[src/rtl/dl_crc_pkg.sv]
// dl_crc_pkg
// Shared definitions for the dl_crc32 streaming CRC-32 accumulator:
// the FSM state type and the reflected IEEE 802.3 CRC-32 constants.
// No ports (package).

package dl_crc_pkg;

    // Frame accumulation versus holding a finished result for the consumer.
    typedef enum logic {
        ST_ACCUM  = 1'b0,
        ST_RESULT = 1'b1
    } crc_state_e;

    // Bit-reversed form of 0x04C11DB7, used because data is shifted LSB-first.
    localparam logic [31:0] CRC32_POLY_REFL = 32'hEDB8_8320;
    localparam logic [31:0] CRC32_INIT      = 32'hFFFF_FFFF;
    localparam logic [31:0] CRC32_XOROUT    = 32'hFFFF_FFFF;

    // Residue-free check value of the ASCII string "123456789".
    localparam logic [31:0] CRC32_CHECK     = 32'hCBF4_3926;

endpackage

[src/rtl/dl_crc32_byte.sv]
// dl_crc32_byte
// Purely combinational single-byte update of a reflected CRC-32 register.
// The byte is folded into the low bits and then eight LSB-first shift/XOR
// steps are applied, which is the textbook bitwise form of the algorithm.
// Ports:
//   crc_in   [31:0]  CRC register before this byte
//   byte_in  [7:0]   data byte
//   crc_out  [31:0]  CRC register after this byte

module dl_crc32_byte
    import dl_crc_pkg::*;
(
    input  logic [31:0] crc_in,
    input  logic [7:0]  byte_in,
    output logic [31:0] crc_out
);

    // Unrolled eight-step reduction; each step shifts right and conditionally
    // XORs in the reflected polynomial when the bit shifted out was set.
    always_comb begin
        logic [31:0] acc;
        acc = crc_in ^ {24'h0, byte_in};
        for (int i = 0; i < 8; i++) begin
            if (acc[0]) begin
                acc = (acc >> 1) ^ CRC32_POLY_REFL;
            end else begin
                acc = acc >> 1;
            end
        end
        crc_out = acc;
    end

endmodule

[src/rtl/dl_crc32.sv]
// dl_crc32
// Streaming CRC-32 accumulator (IEEE 802.3, reflected). Accepts framed beats
// over valid/ready, and on the last beat of a frame publishes the final CRC
// and holds it until the consumer takes it.
// Optional feature macro: DL_CRC32_BYTE_COUNT_EN adds out_len, the byte count
// of the completed frame (saturating at 16'hFFFF).
// Parameters:
//   DATA_W  beat width, 8/16/32
//   INIT    CRC register value at frame start
//   XOROUT  value XORed onto the final register to form out_crc
// Ports:
//   clk        clock, all state on the rising edge
//   rst_n      synchronous active-low reset
//   in_valid   beat valid
//   in_ready   block can accept a beat (depends on state only)
//   in_data    beat data, byte 0 = bits [7:0], processed first
//   in_last    final beat of the frame, qualified by in_valid
//   out_valid  out_crc holds a finished frame CRC
//   out_ready  consumer accepts out_crc
//   out_crc    final CRC of the last completed frame
//   out_len    (macro only) bytes in the completed frame

module dl_crc32
    import dl_crc_pkg::*;
#(
    parameter int          DATA_W = 8,
    parameter logic [31:0] INIT   = CRC32_INIT,
    parameter logic [31:0] XOROUT = CRC32_XOROUT
) (
    input  logic              clk,
    input  logic              rst_n,
    input  logic              in_valid,
    output logic              in_ready,
    input  logic [DATA_W-1:0] in_data,
    input  logic              in_last,
    output logic              out_valid,
    input  logic              out_ready,
    output logic [31:0]       out_crc
`ifdef DL_CRC32_BYTE_COUNT_EN
    ,
    output logic [15:0]       out_len
`endif
);

    localparam int NBYTES = DATA_W / 8;

    crc_state_e  state_q;
    crc_state_e  state_d;
    logic [31:0] crc_q;
    logic        accept;
    logic [31:0] chain [0:NBYTES];

    // Byte lanes are folded in order, lane 0 first, by chaining one
    // combinational byte stage per lane.
    assign chain[0] = crc_q;

    for (genvar g = 0; g < NBYTES; g++) begin : g_lane
        dl_crc32_byte u_byte (
            .crc_in  (chain[g]),
            .byte_in (in_data[8*g +: 8]),
            .crc_out (chain[g+1])
        );
    end

    // Handshake outputs come straight from the state so no input ever
    // reaches an output combinationally; next state follows the handshakes.
    always_comb begin
        state_d   = state_q;
        in_ready  = 1'b0;
        out_valid = 1'b0;
        case (state_q)
            ST_ACCUM: begin
                in_ready = 1'b1;
                if (in_valid && in_last) begin
                    state_d = ST_RESULT;
                end
            end
            ST_RESULT: begin
                out_valid = 1'b1;
                if (out_ready) begin
                    state_d = ST_ACCUM;
                end
            end
            default: begin
                state_d = ST_ACCUM;
            end
        endcase
    end

    assign accept = in_valid & in_ready;

    // State and CRC datapath. The running register is re-armed to INIT on
    // the last beat so the next frame starts clean, while out_crc keeps the
    // finished value until another frame completes.
    always_ff @(posedge clk) begin
        if (!rst_n) begin
            state_q <= ST_ACCUM;
            crc_q   <= INIT;
            out_crc <= '0;
        end else begin
            state_q <= state_d;
            if (accept) begin
                if (in_last) begin
                    out_crc <= chain[NBYTES] ^ XOROUT;
                    crc_q   <= INIT;
                end else begin
                    crc_q   <= chain[NBYTES];
                end
            end
        end
    end

`ifdef DL_CRC32_BYTE_COUNT_EN
    logic [15:0] len_q;
    logic [16:0] len_sum;
    logic [15:0] len_next;

    // Saturating byte count for the frame in progress.
    always_comb begin
        len_sum  = {1'b0, len_q} + 17'(NBYTES);
        len_next = len_sum[16] ? 16'hFFFF : len_sum[15:0];
    end

    // The in-progress count is cleared when a frame finishes so the next
    // frame starts from zero; the finished count is held alongside out_crc.
    always_ff @(posedge clk) begin
        if (!rst_n) begin
            len_q   <= '0;
            out_len <= '0;
        end else if (accept) begin
            if (in_last) begin
                out_len <= len_next;
                len_q   <= '0;
            end else begin
                len_q   <= len_next;
            end
        end
    end
`endif

endmodule

[config.mk]
export PLATFORM = ihp-sg13g2
export DESIGN_NAME = dl_crc32
export DESIGN_NICKNAME = d
export VERILOG_FILES = /design/src/rtl/dl_crc_pkg.sv /design/src/rtl/dl_crc32_byte.sv /design/src/rtl/dl_crc32.sv
export SDC_FILE = /design/constraint.sdc
export NUM_CORES = 1
export LEC_CHECK = 0
export ABC_AREA = 1
export BUFFER_PORTS_ARGS = -buffer_cell sg13g2_buf_2
export CAP_MARGIN = 0
export CELL_PAD_IN_SITES_DETAIL_PLACEMENT = 1
export CELL_PAD_IN_SITES_GLOBAL_PLACEMENT = 1
export CORE_ASPECT_RATIO = 0.9
export CORE_UTILIZATION = 35
export DETAILED_ROUTE_END_ITERATION = 10
export PLACE_DENSITY_LB_ADDON = 0.1
export SKIP_LAST_GASP = 1
export SYNTH_ARGS = -nofsm -noshare
export SYNTH_HDL_FRONTEND = slang
export SYNTH_SLANG_ARGS = --single-unit
[constraint.sdc]
create_clock -name clk -period 4 [get_ports clk]
set_clock_uncertainty 0.05 [all_clocks]
set_input_delay 0.4 -clock clk [delete_from_list [all_inputs] [get_ports clk]]
set_output_delay 0.4 -clock clk [all_outputs]
set_load 0.005 [all_outputs]
**Word level (Yosys, flattened, before mapping)**

Cells that the tools add are included.

- Bits in registers: 65
- Input bits: 13
- Output and inout bits: 34
- Logic and storage cells: 31

- Mux-type cells: 14
- Bitwise gates (word level): 12
- Reduce and logical (&&, ||, !) cells: 2

Operator list:

| cell | number |
|---|---|
| 32-bit 2-to-1 mux | 9 |
| 13-bit NOT with 14-bit output | 8 |
| 32-bit NOT | 1 |
| 32-bit by 8-bit bitwise XOR with 32-bit output | 1 |
| 1-bit 2-to-1 mux | 4 |
| 1-bit one-hot mux with 2 select lines | 1 |
| 2-bit AND reduction | 1 |
| 1-bit AND | 1 |
| 1-bit logical AND | 1 |
| 1-bit NOT | 1 |

**Longest topological paths before layout**

Gate-level depths: netlist (run 1).

- Depth in word-level cells: 18
- Depth in mapped cells: 11
- Gate-level depth less buffers: 9

**Modules after synthesis**

Synthesis (run 1) repeated with hierarchy kept, for this count alone.

- Cell total of the unflattened synthesis: 457
- Area total of the unflattened synthesis: 6733.2 um2

Modules (own cells, without submodules):

| module | times used | cells each | area each (um2) | seq. area each (um2) |
|---|---|---|---|---|
| dl_crc32 | 1 | 354 | 5425.1 | 3184.3 |
| dl_crc32_byte | 1 | 103 | 1308.2 | 0.0 |

**Worst setup path after synthesis (run 1)**

No wires, ideal clock.

- Path type: input -> register
- From: input port in_data[2]
- To: register out_crc[26]
- Library setup time: 130 ps
- Arrival: 1530 ps
- Required time: 3820 ps
- Slack: 2290 ps
- Stages: 6
- Path buffers: 0
- Path through: xnor2_1 > xnor2_1 > xor2_1 > xor2_1 > nand2_1 > o21ai_1

- Longest elaborated chain between the ends: 14

Ends and longest elaborated chain:

| element | line | source |
|---|---|---|
| start, declared | dl_crc32.sv:34 | `input logic [DATA_W-1:0] in_data,` |
| 32-bit by 8-bit bitwise XOR with 32-bit output (*) | dl_crc32_byte.sv:22 | `acc = crc_in ^ {24'h0, byte_in};` |
| 32-bit 2-to-1 mux (*) (3 in a row) | dl_crc32_byte.sv:24 | `if (acc[0]) begin` |
| 13-bit NOT with 14-bit output (no source line) | n/a |  |
| 32-bit 2-to-1 mux (*) | dl_crc32_byte.sv:24 |  |
| 13-bit NOT with 14-bit output (no source line) | n/a |  |
| 32-bit 2-to-1 mux (*) (2 in a row) | dl_crc32_byte.sv:24 |  |
| 13-bit NOT with 14-bit output (no source line) | n/a |  |
| 32-bit 2-to-1 mux (*) | dl_crc32_byte.sv:24 |  |
| 13-bit NOT with 14-bit output (no source line) | n/a |  |
| 32-bit 2-to-1 mux (*) | dl_crc32_byte.sv:24 |  |
| 32-bit NOT (no source line) (*) | n/a |  |
| end signal, assigned | dl_crc32.sv:104 | `out_crc <= chain[NBYTES] ^ XOROUT;` |
| end, declared | dl_crc32.sv:38 | `output logic [31:0] out_crc` |

Mark *: on every way between the ends. The rest lies on a longest branch, timed or not.
A chain may end at the register's enable or synchronous reset.

**Final worst setup path (run 1)**

- From: register crc_q[2]
- To: register out_crc[26]

- Longest elaborated chain between the ends: 14

Ends and longest elaborated chain:

| element | line | source |
|---|---|---|
| start, declared | dl_crc32.sv:49 | `logic [31:0] crc_q;` |
| start signal, assigned | dl_crc32.sv:107 | `crc_q <= chain[NBYTES];` |
| 32-bit by 8-bit bitwise XOR with 32-bit output (*) | dl_crc32_byte.sv:22 |  |
| 32-bit 2-to-1 mux (*) (3 in a row) | dl_crc32_byte.sv:24 |  |
| 13-bit NOT with 14-bit output (no source line) | n/a |  |
| 32-bit 2-to-1 mux (*) | dl_crc32_byte.sv:24 |  |
| 13-bit NOT with 14-bit output (no source line) | n/a |  |
| 32-bit 2-to-1 mux (*) (2 in a row) | dl_crc32_byte.sv:24 |  |
| 13-bit NOT with 14-bit output (no source line) | n/a |  |
| 32-bit 2-to-1 mux (*) | dl_crc32_byte.sv:24 |  |
| 13-bit NOT with 14-bit output (no source line) | n/a |  |
| 32-bit 2-to-1 mux (*) | dl_crc32_byte.sv:24 |  |
| 32-bit NOT (no source line) (*) | n/a |  |

Marks and branches as above.

==> run metrics, run 1 <==
reg-to-reg slack, setup=1870 ps; Final Non-Filler Cells=492; TritonCTS Buffers=17; Wirelength per Cell=roughly 23 um; worst skew pair latency=340 ps; Antenna Nets Post-Route=0; largest net degree at the start of global routing=17; core area=~16000 sq um; Crit. End Element=flip-flop; Initial Util=0.3582; total grt overflow=0; DRT Wirelength=roughly 11000 um; Max-Cap Viols=0; crit-path max FO=7; ranking of synthesized cells by area=dfrbpq_1, xnor2_1, o21ai_1; CTS tree=built; top cell type's share of synthesized area=0.5392; GR Util All Layers=0.06180; end of the worst register-to-register path=out_crc[26]; number of remaining DRC errors=0; Yosys warning count=1; power after layout=between 0.0015 and 0.002 W; Fin. Hold Viols=0; Multi-input gate area=2406 sq um; DRT Pass-1 Iters=4; Iteration-0 DRC Markers=54; final setup vio count=0; fin crit share=0.5323; die area=27200 sq um; Post-Synthesis Cells=345; Tapcells=0; CTS sink cnt=65; Via Count=around 2500; cell accounting for the most synthesized area=dfrbpq_1; Ports=47; vias in the first global route=2776; commonest non-fill, non-tap cells in the layout=dfrbpq_1, tiehi, o21ai_1; Reg2Reg Depth=6; Die X=171.9 um; synthesized area=just under 6000 sq um; leakage=566.7 nW; Max clock buf depth=2; Final GP Congestion=~0.46; Via-to-Cell Ratio=5.043; Hold Path Class=input pin to flip-flop; sequential-to-total area share from yosys stat=0.5392; Port Buffer Count=46; CTS Hold Bufs=0; failing checks=fanout limit; pins over their fanout limit=1; H-tree levels=4; critical path class=flip-flop to flip-flop; register area=3184 sq um; Filler Cell Count=1168; register bit total from synthesis=65; post-CTS setup buffer count=0; worst r2r src=crc_q[2]; outcome=finished with violations; fin. max-slew vios=0; CTS root buf=buf_4; antenna violations before repair=0; area delta synth->final=23.53%; pwr dens=between 200 and 300 nW/um^2; Finished Core Util=0.4425; Critical Path RT=4160 ps; RSZ-0062 raised after global routing=no; post-DP HPWL=8959 um; hold_sp=out_ready; Worst IR Drop VDD=4010 uV; Row Count=32; Post-Place Cells=between 400 and 500; Max Clk Rate=0.4696 GHz; first-pass GRT wire length=18400 um; chip height=158.2 um; Hold Path End=state_q; Worst Tran Pin Value=577.0 ps; CP arrival=2290 ps; Setup TNS=0 ps; hold depth=3; ratio of cells with drive above 1 in the final layout=0.1280; Avg Inst Size Synth=17.12 sq um; clk slew on worst S/H paths=30 ps; # resized after CTS=0; Setup crit start kind=flip-flop; ANT cells=0; Nets=492; Yosys cell types=13; Final Critical Period=2129 ps; Worst slew margin=0.7699
-- logic make-up after synthesis --
group,Yosys count,share of synthesized area
simple gates,53,0.06851
compound gates,99,0.1521
other cells,1,0.001229
xor+xnor,76,0.1868
buf+inv,51,0.05223
flops,65,0.5392
-- worst max path at each step --
stage	from	end	depth (start not counted)
after detailed placement	in_data[2]	out_crc[16]	7
after floorplan	in_data[2]	out_crc[26]	6
after global placement	in_data[2]	out_crc[16]	7
after CTS	crc_q[2]	out_crc[16]	6
final	crc_q[2]	out_crc[26]	6
after global routing	crc_q[2]	out_crc[26]	6
-- cell usage after synthesis --
| master | count |
|---|---|
| inv_1 | 35 |
| buf_2 | 1 |
| a21oi_1 | 38 |
| buf_1 | 15 |
| xnor2_1 | 50 |
| tiehi | 1 |
| nand2_1 | 40 |
| nand3_1 | 9 |
| xor2_1 | 26 |
| dfrbpq_1 | 65 |
| o21ai_1 | 61 |
| nand2b_1 | 2 |
| nor2_1 | 2 |
-- where the power goes --
part	switching, W	internal (W)
Clock	0.000203	0.000313
Combinational	0.000282	0.000185
Sequential	0.0000332	0.000974
-- critical path, cell delays in order (launching register included) --
cell and delay, ps:
dfrbpq_1 190, xnor2_1 460, xnor2_1 640, xor2_1 320, xor2_1 210, nand2_1 80, o21ai_1 50
-- state kept, by name, summed over array words and instances (netlist names) --
register	flops
out_crc	32
state_q	1
crc_q	32
-- metal layers --
metal	up-vias	routed length [um]	global-route usage
Metal1	1386	-	-
Metal2	1083	6602	0.1606
Metal3	12	4807	0.09416
Metal4	0	76	0
Metal5	-	0	0
-- metrics by stage --
stage,area (sq um),hold WS (ps),worst slack (ps)
after floorplan,6370,227.8,2290
after global routing,7296,186.3,1693
final,7296,213.0,1871
after detailed placement,6822,239.3,1617
after CTS,7296,195.9,1846
after global placement,6822,236.0,1614
-- area by class of cell --
| cell class | instances | share of cell area |
|---|---|---|
| clock buffers | 17 | 0.05372 |
| clock inverters | 15 | 0.01119 |
| inverters | 35 | 0.02611 |
| multi-input cells | 228 | 0.3298 |
| flip-flops and latches | 65 | 0.4365 |
| tie cells | 65 | 0.06466 |
| repair buffers | 67 | 0.07809 |
(Power assumes the default switching activity.)
==> run 2, diff against run 1 <==
==> constraint.sdc (replaced) <==
create_clock -name clk -period 1.9 [get_ports clk]
set_clock_uncertainty 0.05 [all_clocks]
set_input_delay 0.19 -clock clk [delete_from_list [all_inputs] [get_ports clk]]
set_output_delay 0.19 -clock clk [all_outputs]
set_load 0.005 [all_outputs]
==> run 2 against run 1 <==
- the run still ends with fanout limit unresolved
- global-route usage increased by 0.12 points
- largest cell class unchanged
- count of clock-buffer cells in the layout unchanged
- clock power rose by 110%
- final cell count up 3.5%
- routed wire length is 2.8% higher
- via count grew 3.3%
- critical endpoint is now out_crc[23]
- flip-flop and latch count stayed put
- fmax up 41%
==> run metrics, run 2 (synthesis results as in run 1) <==
Antenna Nets Post-Route=0 (unchanged); # resized after CTS=0 (unchanged); antenna violations before repair=0 (unchanged); worst skew pair latency=340 ps (about the same); reg-to-reg slack, setup=390 ps (-1480 ps); Setup crit start kind=flip-flop; Max Clk Rate=0.6644 GHz (+41%); leakage=554.7 nW (-2.1%); Initial Util=0.3582 (unchanged); Filler Cell Count=1169 (+0.086%); pwr dens=568.5 nW/um^2 (+110%); total grt overflow=0 (unchanged); Fin. Hold Viols=0 (unchanged); Max stage delay cell, worst path=dfrbpq_1; failing checks=fanout limit; end of the worst register-to-register path=out_crc[23]; worst-path cell chain=inv_1 > nand2_1 > inv_1 > nand2_1 > inv_1 > nor2_1 > inv_1 > buf_1 > buf_1 > o21ai_1; setup ws final=394.8 ps (-1476 ps); CP arrival=1670 ps (-620 ps); number of remaining DRC errors=0 (unchanged); Row Count=32 (unchanged); Via-to-Cell Ratio=5.035 (-0.15%); hold depth=3 (unchanged); outcome=finished with violations; register area=3184 sq um (unchanged); RSZ-0062 raised after global routing=no; critical path class=flip-flop to flip-flop; crit-path max FO=8 (+1); Final Critical Period=1505 ps (-624.2 ps); Multi-input gate area=2406 sq um (unchanged); largest net degree at the start of global routing=17 (unchanged); final setup vio count=0 (unchanged); pins over their fanout limit=1 (unchanged); ANT cells=0 (unchanged); final hold slack=7.259 ps (-205.8 ps); Critical Path RT=2060 ps (-2100 ps); Ports=47 (unchanged); TritonCTS Buffers=17 (unchanged); GR Util All Layers=0.06299 (+0.001184); Tapcells=0 (unchanged); vias in the first global route=2918 (+5.1%); CTS root buf=buf_4; Max clock buf depth=2 (unchanged); first-pass GRT wire length=18760 um (+2.0%); Wirelength per Cell=23.20 um (-0.63%); post-DP HPWL=9317 um (+4.0%); DRT Pass-1 Iters=4 (unchanged); Via Count=2563 (+3.3%); H-tree levels=4 (unchanged); fin crit share=0.7922 (+0.2598); Nets=509 (+3.5%); Worst Tran Pin Value=230.2 ps (-346.8 ps); CP most frequent cell=inv_1; Iteration-0 DRC Markers=102 (+89%); chip height=158.2 um (unchanged); Crit. End Element=flip-flop; Hold Path Class=input pin to flip-flop; commonest non-fill, non-tap cells in the layout=dfrbpq_1, tiehi, o21ai_1; Final GP Congestion=0.4710 (+1.8%); Worst slew margin=0.9082 (+0.1383); Setup TNS=0 ps (unchanged); core area=16490 sq um (unchanged); clk slew on worst S/H paths=40 ps (about the same); Hold Path End=state_q; Port Buffer Count=46 (unchanged); die area=27200 sq um (unchanged); hold_sp=in_last; area delta synth->final=26.42%; worst r2r src=state_q; CTS sink cnt=65 (unchanged); Reg2Reg Depth=10 (+4); fin. max-slew vios=0 (unchanged); pre-CTS WS=347.6 ps (-1269 ps); Max-Cap Viols=0 (unchanged); ratio of cells with drive above 1 in the final layout=0.1336 (+0.005547); Worst path max stage delay=190 ps (-450 ps); CTS tree=built; power after layout=0.004244 W (+110%); Die X=171.9 um (unchanged); biggest regs=crc_q: 32 flops, out_crc: 32 flops, state_q: 1 flops; DRT Wirelength=11810 um (+2.8%); Worst IR Drop VDD=3427 uV (-15%); Finished Core Util=0.4528 (+0.01034)
run 2: metal layers:
metal   wire (um)  global-route usage
Metal4         64                   0
Metal5          0                   0
Metal2       6717              0.1597
Metal3       5025             0.09897
run 2: layout make-up:
type                       instances  area share
timing repair buffer              84     0.09915
tie                               65     0.06318
inverter                          35     0.02552
clock buffer                      17     0.05249
clock inverter                    15     0.01094
sequential                        65      0.4265
multi-input combinational        228      0.3222
run 2: power by group:
part,switching (W),total [W],internal [W]
clock network,0.000445,0.00110,0.000659
registers,0.0000719,0.00212,0.00205
logic,0.000605,0.00102,0.000414
run 2: repair_timing:
item,in CTS,in global routing
hold buffers,2,0
hold endpoints to repair,6,0
setup buffers,0,0
run 2: critical path: cells and delay by family, from the launching register on:
family	cells	cell delay, ps
AOI/OAI and AO/OA	1	90
and+or+nand+nor	3	310
DFF	1	190
buffers and inverters	6	730
run 2: worst max-delay path by stage:
stage	startpoint	end	slack, ps	cells past startpoint
final	state_q	out_crc[23]	390	10
after global routing	state_q	out_crc[4]	190	10
after CTS	state_q	out_crc[23]	350	10
after detailed placement	in_valid	out_crc[23]	350	10
after global placement	in_valid	out_crc[23]	370	10
after floorplan	crc_q[2]	out_crc[26]	390	6
run 2: through the flow:
stage               instances  area [sq um]
finish                    509          7466
CTS                       509          7466
global placement          475          6960
floorplan                 409          6370
detailed placement        475          6960
global route              509          7466
==> run 3, diff against run 2 <==
==> constraint.sdc (replaced) <==
create_clock -name clk -period 1.58 [get_ports clk]
set_clock_uncertainty 0.05 [all_clocks]
set_input_delay 0.158 -clock clk [delete_from_list [all_inputs] [get_ports clk]]
set_output_delay 0.158 -clock clk [all_outputs]
set_load 0.005 [all_outputs]
==> run 3 against run 2 <==
- the flow still finishes with violations (fanout limit)
- worst hold slack improved by 59 ps
- clock power increased by 19%
- global-route usage up 0.20 points
- combinational power increased by 23%
- critical path type unchanged
- largest cell class unchanged
- largest power group unchanged
==> run metrics, run 3 (synthesis results as in run 1) <==
outcome=finished with violations; failing checks=fanout limit; P_sw=0.001330 W (+19%); worst skew pair latency=330 ps (about the same); DRT Wirelength=11840 um (+0.27%); Worst path max stage delay=210 ps (+20 ps); Crit. End Element=flip-flop; Die X=171.9 um (unchanged); worst r2r src=crc_q[6]; Antenna Nets Post-Route=0 (unchanged); CP startpoint=crc_q[6]; H-tree levels=4 (unchanged); Final GP Congestion=0.4735 (+0.53%); ratio of cells with drive above 1 in the final layout=0.1431 (+0.009538); Fin. Hold Viols=0 (unchanged); die area=27200 sq um (unchanged); end of the worst register-to-register path=out_crc[29]; GR Util All Layers=0.06495 (+0.001960); Max stage delay cell, worst path=dfrbpq_1; number of remaining DRC errors=0 (unchanged); Port Buffer Count=46 (unchanged); TritonCTS Buffers=17 (unchanged); commonest non-fill, non-tap cells in the layout=dfrbpq_1, tiehi, o21ai_1; chip height=158.2 um (unchanged); Levels on crit path=9 (-1); clk slew on worst S/H paths=30 ps (about the same); Reg2Reg Depth=9 (-1); setup ws final=192.2 ps (-202.6 ps); RSZ-0062 raised after global routing=no; Setup crit start kind=flip-flop; hold depth=5 (+2); reg-to-reg slack, setup=190 ps (-200 ps); Tapcells=0 (unchanged); largest net degree at the start of global routing=17 (unchanged); cell family with most CP delay=simple AND/OR/NAND/NOR gates; total grt overflow=0 (unchanged); crit path capture=out_crc[29]; hold_sp=in_valid; Max clock buf depth=2 (unchanged); CTS sink cnt=65 (unchanged); pins over their fanout limit=1 (unchanged); CTS tree=built; first-pass GRT wire length=19450 um (+3.7%); CP most frequent cell=nand2_1; Via-to-Cell Ratio=4.990 (-0.89%); leakage=551.5 nW (-0.58%); post-route cell area=7542 sq um (+1.0%); Ports=47 (unchanged); crit-path max FO=5 (-3); GRT busiest layer=Metal2; Hold Path Class=input pin to flip-flop; Placed Area=6980 sq um (+0.29%); Max-Cap Viols=0 (unchanged); Worst Tran Pin Value=309.8 ps (+79.68 ps); Buf/Inv on CP=1 (-5); Combinational Power Share=0.244 (+0.004); area delta synth->final=27.71%; worst-path cell chain=xnor2_1 > nand2_1 > nand2_2 > nand2b_1 > nand2_2 > nand2_1 > nand2_1 > inv_1 > a21oi_1; GR Layer Usage Metal3=0.1020 (+0.002991); antenna violations before repair=0 (unchanged); sw frac=0.2605 (-0.003773); ANT cells=0 (unchanged); Final Critical Period=1388 ps (-117.4 ps); CTS root buf=buf_4; Worst IR Drop VDD=8499 uV (+150%); grt Metal2 use=0.1648 (+0.005087); Row Count=32 (unchanged); Filler Cell Count=1160 (-0.77%); Wirelength per Cell=22.90 um (-1.3%); DRT Pass-1 Iters=4 (unchanged); pwr dens=676.7 nW/um^2 (+19%); fin crit share=0.8783 (+0.08616); final setup vio count=0 (unchanged); vias in the first global route=2980 (+2.1%); Internal=0.003774 W (+21%); Worst slew margin=0.8764 (-0.03178); Finished Core Util=0.4574 (+0.004621); core area=16490 sq um (unchanged); Via Count=2580 (+0.66%); Post-Place Cells=480 (+1.1%); Nets=517 (+1.6%); Setup TNS=0 ps (unchanged); fin. max-slew vios=0 (unchanged); sequential share of power=0.500 (about the same); Metal4 Usage GRT=0 (unchanged); clock network power share=0.256 (-0.004); post-DP HPWL=9310 um (about the same); Initial Util=0.3582 (unchanged); Max Clk Rate=0.7206 GHz (+8.5%); pre-CTS WS=-0.7382 ps (-348.3 ps); critical path class=flip-flop to flip-flop; Final Non-Filler Cells=517 (+1.6%); Critical Path RT=1740 ps (-320 ps); biggest regs=crc_q: 32 flops, out_crc: 32 flops, state_q: 1 flops; CP arrival=1550 ps (-120 ps); Iteration-0 DRC Markers=93 (-8.8%)
run 3: cell types whose count changed in the layout (fill, tap and decap cells not counted):
cell,delta
buf_1,+4
buf_2,+4
nand2_1,-2
nand2_2,+2
buf_4,-1
dlygate4sd3_1,+1
inv_1,-1
inv_2,+1
run 3: what timing repair did:
item / CTS / global route
cloned: 0 / 0
pin swaps: 1 / 1
hold buffers: 3 / 0
resized for setup: 0 / 3
setup buffers: 1 / 1
endpoints found under the hold margin: 6 / 0
endpoints found under the setup margin: 1 / 23
run 3: final cells by class:
cell class                      count  area, sq um  share of cell area
Clock inverter                     15        81.65             0.01083
Sequential cell                    65         3184              0.4222
Tie cell                           65        471.7             0.06255
Inverter                           35        192.3             0.02550
Timing Repair Buffer               92        807.4              0.1070
Multi-Input combinational cell    228         2413              0.3199
Clock buffer                       17        391.9             0.05196
run 3: power by group through the flow:
stage / Sequential, W / Combinational (W) / Clock, W
finish: 0.00255 / 0.00125 / 0.00131
global route: 0.00257 / 0.00140 / 0.00142
CTS: 0.00255 / 0.00125 / 0.00135
detailed placement: 0.00258 / 0.00123 / 0
global placement: 0.00257 / 0.00122 / 0
floorplan: 0.00256 / 0.000817 / 0
run 3: stage by stage:
stage / power (W) / hold slack (ps)
after detailed placement: 0.003809 / 238.4
after global placement: 0.003794 / 236.6
after floorplan: 0.003374 / 195.1
after CTS: 0.005152 / 65.04
after global routing: 0.005399 / 63.05
final: 0.005104 / 66.14
run 3: worst min path at each step:
stage	endpoint	slack, ps
after floorplan	out_crc[27]	200
after global placement	out_crc[0]	240
after detailed placement	out_crc[0]	240
after CTS	crc_q[27]	70
after global routing	crc_q[27]	60
final	crc_q[27]	70
run 3: tightest hold or removal path: stages:
cell and delay [ps]:
buf_2 60, nand2_1 40, inv_1 60, nand2_1 50, nand2_1 40
run 3: layer usage:
| layer | vias up | part of all wire | routed length [um] |
|---|---|---|---|
| Metal5 | - | 0 | 0 |
| Metal4 | 0 | 0.0054 | 64 |
| Metal3 | 13 | 0.44 | 5185 |
| Metal2 | 1128 | 0.56 | 6589 |
| Metal1 | 1439 | - | - |
